`config.mk`:
```
export PLATFORM = ihp-sg13g2
export DESIGN_NAME = ias_core_p
export DESIGN_NICKNAME = d
export VERILOG_FILES = /design/src/rtl/ias_core_p.sv
export SDC_FILE = /design/constraint.sdc
export NUM_CORES = 2
export LEC_CHECK = 0
export ABC_AREA = 1
export BUFFER_PORTS_ARGS = -buffer_cell sg13g2_buf_4
export CORE_MARGIN = 25
export CORE_UTILIZATION = 50
export DETAILED_ROUTE_END_ITERATION = 10
export PLACE_DENSITY = 0.64
export SYNTH_ARGS = -nofsm -noshare
export SYNTH_HDL_FRONTEND = slang
export SYNTH_SLANG_ARGS = --single-unit
export TNS_END_PERCENT = 1
```
`constraint.sdc`:
```
create_clock -name clk -period 4.1 [get_ports clk]
set_input_delay 0.205 -clock clk [delete_from_list [all_inputs] [get_ports clk]]
set_output_delay 0.205 -clock clk [all_outputs]
set_load 0.005 [all_outputs]
```
`src/rtl/ias_core_p.sv`:
```
// ias_core_p: handshaked IAS-style accumulator datapath with word memory, MQ, flags and debug read port
// Ports: clk, reset (synchronous, active high)
//        instr_valid/instr_ready handshake carrying opcode, address, data_in
//        data_out = AC, mq_out = MQ, done = one-cycle retire pulse, carry/zero/err status flags
//        dbg_addr -> dbg_data combinational memory peek (0 when out of range)
module ias_core_p #(
    parameter int DATA_W = 8,
    parameter int ADDR_W = 8,
    parameter int DEPTH  = 256
) (
    input  logic              clk,
    input  logic              reset,
    input  logic              instr_valid,
    output logic              instr_ready,
    input  logic [3:0]        opcode,
    input  logic [ADDR_W-1:0] address,
    input  logic [DATA_W-1:0] data_in,
    output logic [DATA_W-1:0] data_out,
    output logic [DATA_W-1:0] mq_out,
    output logic              done,
    output logic              carry,
    output logic              zero,
    output logic              err,
    input  logic [ADDR_W-1:0] dbg_addr,
    output logic [DATA_W-1:0] dbg_data
);
    localparam int IW = DEPTH > 1 ? $clog2(DEPTH) : 1;

    typedef enum logic [2:0] {IDLE, DECODE, READ, EXEC, DONE} state_t;

    state_t              state;
    logic [3:0]          ir;
    logic [ADDR_W-1:0]   mar;
    logic [DATA_W-1:0]   mbr, mdr, ac, mq;
    logic                bad;
    logic [DATA_W-1:0]   mem [DEPTH];

    logic [IW-1:0]       idx;
    logic                in_rng, uses_mem, writes_ac;
    logic [DATA_W:0]     sum, dif;
    logic [2*DATA_W-1:0] prod;
    logic [DATA_W-1:0]   ac_n, mq_n;
    logic                c_n;

    assign idx       = mar[IW-1:0];
    assign in_rng    = 32'(mar) < DEPTH;
    assign uses_mem  = ir inside {4'd1, 4'd2, 4'd3, 4'd4, 4'd5, 4'd7, 4'd8};
    assign writes_ac = ir inside {4'd1, 4'd3, 4'd4, 4'd6, 4'd8, 4'd9, 4'd10};
    assign sum       = {1'b0, ac} + {1'b0, mdr};
    // top bit of the extended difference is the borrow
    assign dif       = {1'b0, ac} - {1'b0, mdr};
    assign prod      = (2*DATA_W)'(mq) * (2*DATA_W)'(mdr);
    assign data_out  = ac;
    assign mq_out    = mq;
    assign dbg_data  = 32'(dbg_addr) < DEPTH ? mem[dbg_addr[IW-1:0]] : '0;

    always_comb begin
        ac_n = ac;
        mq_n = mq;
        c_n  = carry;
        case (ir)
            4'd1:    begin ac_n = mdr; c_n = 1'b0; end
            4'd3:    {c_n, ac_n} = sum;
            4'd4:    {c_n, ac_n} = dif;
            4'd6:    begin ac_n = mbr; c_n = 1'b0; end
            4'd7:    mq_n = mdr;
            4'd8:    begin {ac_n, mq_n} = prod; c_n = 1'b0; end
            4'd9:    {c_n, ac_n} = {ac, 1'b0};
            4'd10:   {ac_n, c_n} = {1'b0, ac};
            default: ;
        endcase
    end

    always_ff @(posedge clk) begin
        if (reset) begin
            state       <= IDLE;
            instr_ready <= 1'b1;
            done        <= 1'b0;
            ac          <= '0;
            mq          <= '0;
            carry       <= 1'b0;
            zero        <= 1'b0;
            err         <= 1'b0;
            ir          <= '0;
            mar         <= '0;
            mbr         <= '0;
            mdr         <= '0;
            bad         <= 1'b0;
            for (int i = 0; i < DEPTH; i++) mem[i] <= '0;
        end else begin
            done <= 1'b0;
            case (state)
                IDLE: if (instr_valid) begin
                    ir          <= opcode;
                    mar         <= address;
                    mbr         <= data_in;
                    instr_ready <= 1'b0;
                    state       <= DECODE;
                end
                DECODE: begin
                    bad   <= ir > 4'd10 || (uses_mem && !in_rng);
                    state <= READ;
                end
                READ: begin
                    mdr   <= in_rng ? mem[idx] : '0;
                    state <= EXEC;
                end
                EXEC: begin
                    // an erroring instruction only updates err
                    err <= bad;
                    if (!bad) begin
                        ac    <= ac_n;
                        mq    <= mq_n;
                        carry <= c_n;
                        if (writes_ac) zero <= ac_n == '0;
                        if (ir == 4'd2 || ir == 4'd5) mem[idx] <= ir == 4'd2 ? ac : mbr;
                    end
                    done  <= 1'b1;
                    state <= DONE;
                end
                DONE: begin
                    instr_ready <= 1'b1;
                    state       <= IDLE;
                end
                default: begin
                    instr_ready <= 1'b1;
                    state       <= IDLE;
                end
            endcase
        end
    end
endmodule

```
==> metrics.txt <==
DP Cell Count 17100; CTS tree built; dominant synthesized flop cell dfrbpq_1; sw power 10300 uW; Hold EP idx[6]; die footprint 490000 sq um; Fin. Hold Viols 0; vias in the first global route 114000; Setup TNS Final 0 ns; post-synthesis sequential area ratio 48.7%; Tmin final 3.74 ns; Antenna Nets Post-Route 0; WP buf/inv 4; Die Y 700 um; I/O pins 60; fin crit share 91.3%; Sw Share 19.8%; r2r startpoint state[1]; detailed-route via count 121000; Worst EP required 4.41 ns; Tap Count 0; setup ws final 0.357 ns; Metal2 Use GR 38.8%; GRT Max-Usage Layer Metal2; top cells by area, synth dfrbpq_1 49%, o21ai_1 11%, nand2_1 9.5%; min-delay src address[6]; Metal3 Resource Use GR 29.3%; Crit Path Category reg -> reg; worst vdd ir 12.5 mV; number of port buffers 59; multi-input logic area 93600 sq um; total CTS buffers 344; WL per Instance 39.6 um; TritonRoute pass-1 iters 5; kind of end point of the critical path flop; first-pass GRT wire length 967000 um; CORE AREA 420000 sq um; Root Buffer buf_16; initial DRC count 12300; leakage 11.9 uW; # Max-Cap Violations 0; Least-Margin Pin Slew 1.25 ns; area growth from synthesis to layout 16.8%; largest net degree at the start of global routing 17; combinational power share 8.3%; Ys Warns 1; clock sink count 2101; non-filler cells, final 17500; DR DRC count 0; CP startpoint kind flop; pins over their fanout limit 2; critical-path cell list inv_1 > nor3_1 > inv_1 > nor3_1 > nand2_1 > buf_2 > nor2_1 > buf_1 > nand2_1 > o21ai_1; Clock Path Buffers 4; Final Slew Violations 0; Layout Nets 17500; status finished with violations; Fillers 23100; worst hold path class in -> reg; # hold bufs at CTS 20; hold path cells 3; Power Dens Cells 210 nW/um^2; cell-internal power 41600 uW; Resize count post-CTS 0; CP max FO 8; initial antenna violation count 9; #FFs+latches synth 2101; Final setup viols 0; CTS clock-pin slew for the worst setup and hold paths 0.02 ns; synthesized area 211000 sq um; Setup Skew 0.0201 ns; clock power share 38.1%; CP max-delay cell nor2_1; H-tree levels 6; DIE WIDTH 700 um; Arr. time, crit path 4.06 ns; violated checks fanout limit; synth unique cells 37; Top delay family on crit path simple AND/OR/NAND/NOR gates; biggest cell delay along the critical path 0.94 ns; Metal4 Use GR 2.00%; initial cell density of the core 50.3%; post-synth top area cell dfrbpq_1; vias per cell 6.92; total power 51900 uW; Max Fclk 267 MHz; share of layout cells above drive strength 1 4.21%; dpl ws 0.483 ns; register area 103000 sq um; capture point of the worst reg-to-reg path mem[94][0]; RSZ-0062 raised after global routing no; Site Rows 171; post-synth top area share 48.7%; Slew headroom 50.2%; Skew-Pair Late Insertion Delay 0.48 ns; grt ovf 0; register share of total power 53.6%; fin util 58.8%; hpwl dp 544000 um; reg2reg setup slack 0.36 ns; Post-CTS Setup Repair Bufs 0; Synth Area per Inst 14.3 sq um; GPL Wtd Cong 0.593; DRT Wirelength 694000 um; reg2reg path depth 10; GRT Total Usage 17.4%; Cells after Synth 14700
==> synthesized netlist by cell type (4+ instances only) <==
cell type and instances:
a21o_1 40, a21oi_1 1437, a21oi_2 4, a221oi_1 228
a22oi_1 1085, and2_1 17, and3_1 13, buf_1 1423
buf_16 4, buf_2 12, buf_4 11, buf_8 8
dfrbpq_1 2101, inv_1 676, mux2_1 13, nand2_1 2773
nand2_2 41, nand2b_1 512, nand3_1 629, nand3b_1 14
nand4_1 14, nor2_1 646, nor2_2 4, nor2b_1 17
nor3_1 244, nor4_1 66, o21ai_1 2527, or3_1 34
or4_1 36, xnor2_1 48, xor2_1 40
==> registers in the layout, summed over array words and instances, names as in the netlist <==
| name | flops |
|---|---|
| mem | 2048 |
| idx | 8 |
| mdr | 8 |
| ir | 4 |
| mbr | 8 |
| err | 1 |
| mq_out | 8 |
| bad | 1 |
| zero | 1 |
| instr_ready | 1 |
| done | 1 |
| state | 3 |
| carry | 1 |
| data_out | 8 |
==> area by class of cell <==
cell class	count	share of cell area, %
antenna	6	0.0132
clock buffer	365	6.71
clock inverter	2	0.00515
inverter	679	1.50
multi-input combinational	10500	37.9
sequential	2101	41.7
tie	2101	6.18
timing repair buffer	1784	5.95
==> stage by stage <==
step | hold slack (ns) | area [sq um]
floorplan | 0.276 | 226000
global placement | 0.287 | 230000
detailed placement | 0.292 | 230000
CTS | 0.0186 | 247000
global route | 0.0104 | 247000
finish | 0.173 | 247000
==> cells by family (layout without fill, tap and decap cells) <==
kind of cell    after synthesis  in the layout  share of synthesized area [%]
compound gates             5321           5321                           24.4
xor+xnor                     88             88                          0.605
buf+inv                    2137           2830                           6.95
flops                      2101           2101                           48.7
mux                          13             13                          0.112
other cells                   1           2107                        0.00344
simple gates               5067           5067                           19.2
==> cell usage in the layout (no fill, tap or decap), types with 66 or more instances in the layout <==
cell | synthesis | final
tiehi | 1 | 2101
nor2_1 | 646 | 646
nand3_1 | 629 | 629
buf_2 | 12 | 188
buf_1 | 1423 | 1449
nand2_1 | 2773 | 2773
a21oi_1 | 1437 | 1437
nor4_1 | 66 | 66
dfrbpq_1 | 2101 | 2101
nor3_1 | 244 | 244
a22oi_1 | 1085 | 1085
o21ai_1 | 2527 | 2527
a221oi_1 | 228 | 228
buf_16 | 4 | 366
inv_1 | 676 | 677
buf_4 | 11 | 97
nand2b_1 | 512 | 512
==> routing by layer <==
layer | wire length [um] | share of wire (%) | vias up
Metal2 | 297000 | 43 | 57700
Metal4 | 68600 | 9.9 | 384
Metal1 | - | - | 56100
Metal5 | 8250 | 1.2 | -
Metal3 | 321000 | 46 | 7104
==> power groups by stage <==
| stage | logic [uW] | registers (uW) | clock network [uW] |
|---|---|---|---|
| after floorplan | 2170 | 28000 | 0 |
| after global placement | 4140 | 28100 | 0 |
| final | 4330 | 27800 | 19800 |
| after global routing | 4610 | 27800 | 20400 |
| after detailed placement | 4140 | 28100 | 0 |
| after CTS | 4160 | 27800 | 19600 |
==> worst max path at each step <==
stage | slack [ns] | endpoint | start | depth (start not counted)
2_1_floorplan | 1.51 | zero | mq_out[2] | 34
4_1_cts | 0.48 | mdr[6] | idx[0] | 13
3_3_place_gp | 0.48 | mdr[6] | idx[0] | 13
6_report | 0.36 | mem[94][0] | state[1] | 10
5_1_grt | 0.20 | mem[94][0] | state[1] | 10
3_5_place_dp | 0.48 | mdr[6] | idx[1] | 13
==> worst reg2reg max path: stages, from the launching register on <==
cell      delay (ns)
dfrbpq_1        0.20
inv_1           0.05
nor3_1          0.08
inv_1           0.16
nor3_1          0.44
nand2_1         0.42
buf_2           0.30
nor2_1          0.95
buf_1           0.38
nand2_1         0.42
o21ai_1         0.19
No activity file was read; power rests on OpenSTA's default activity.
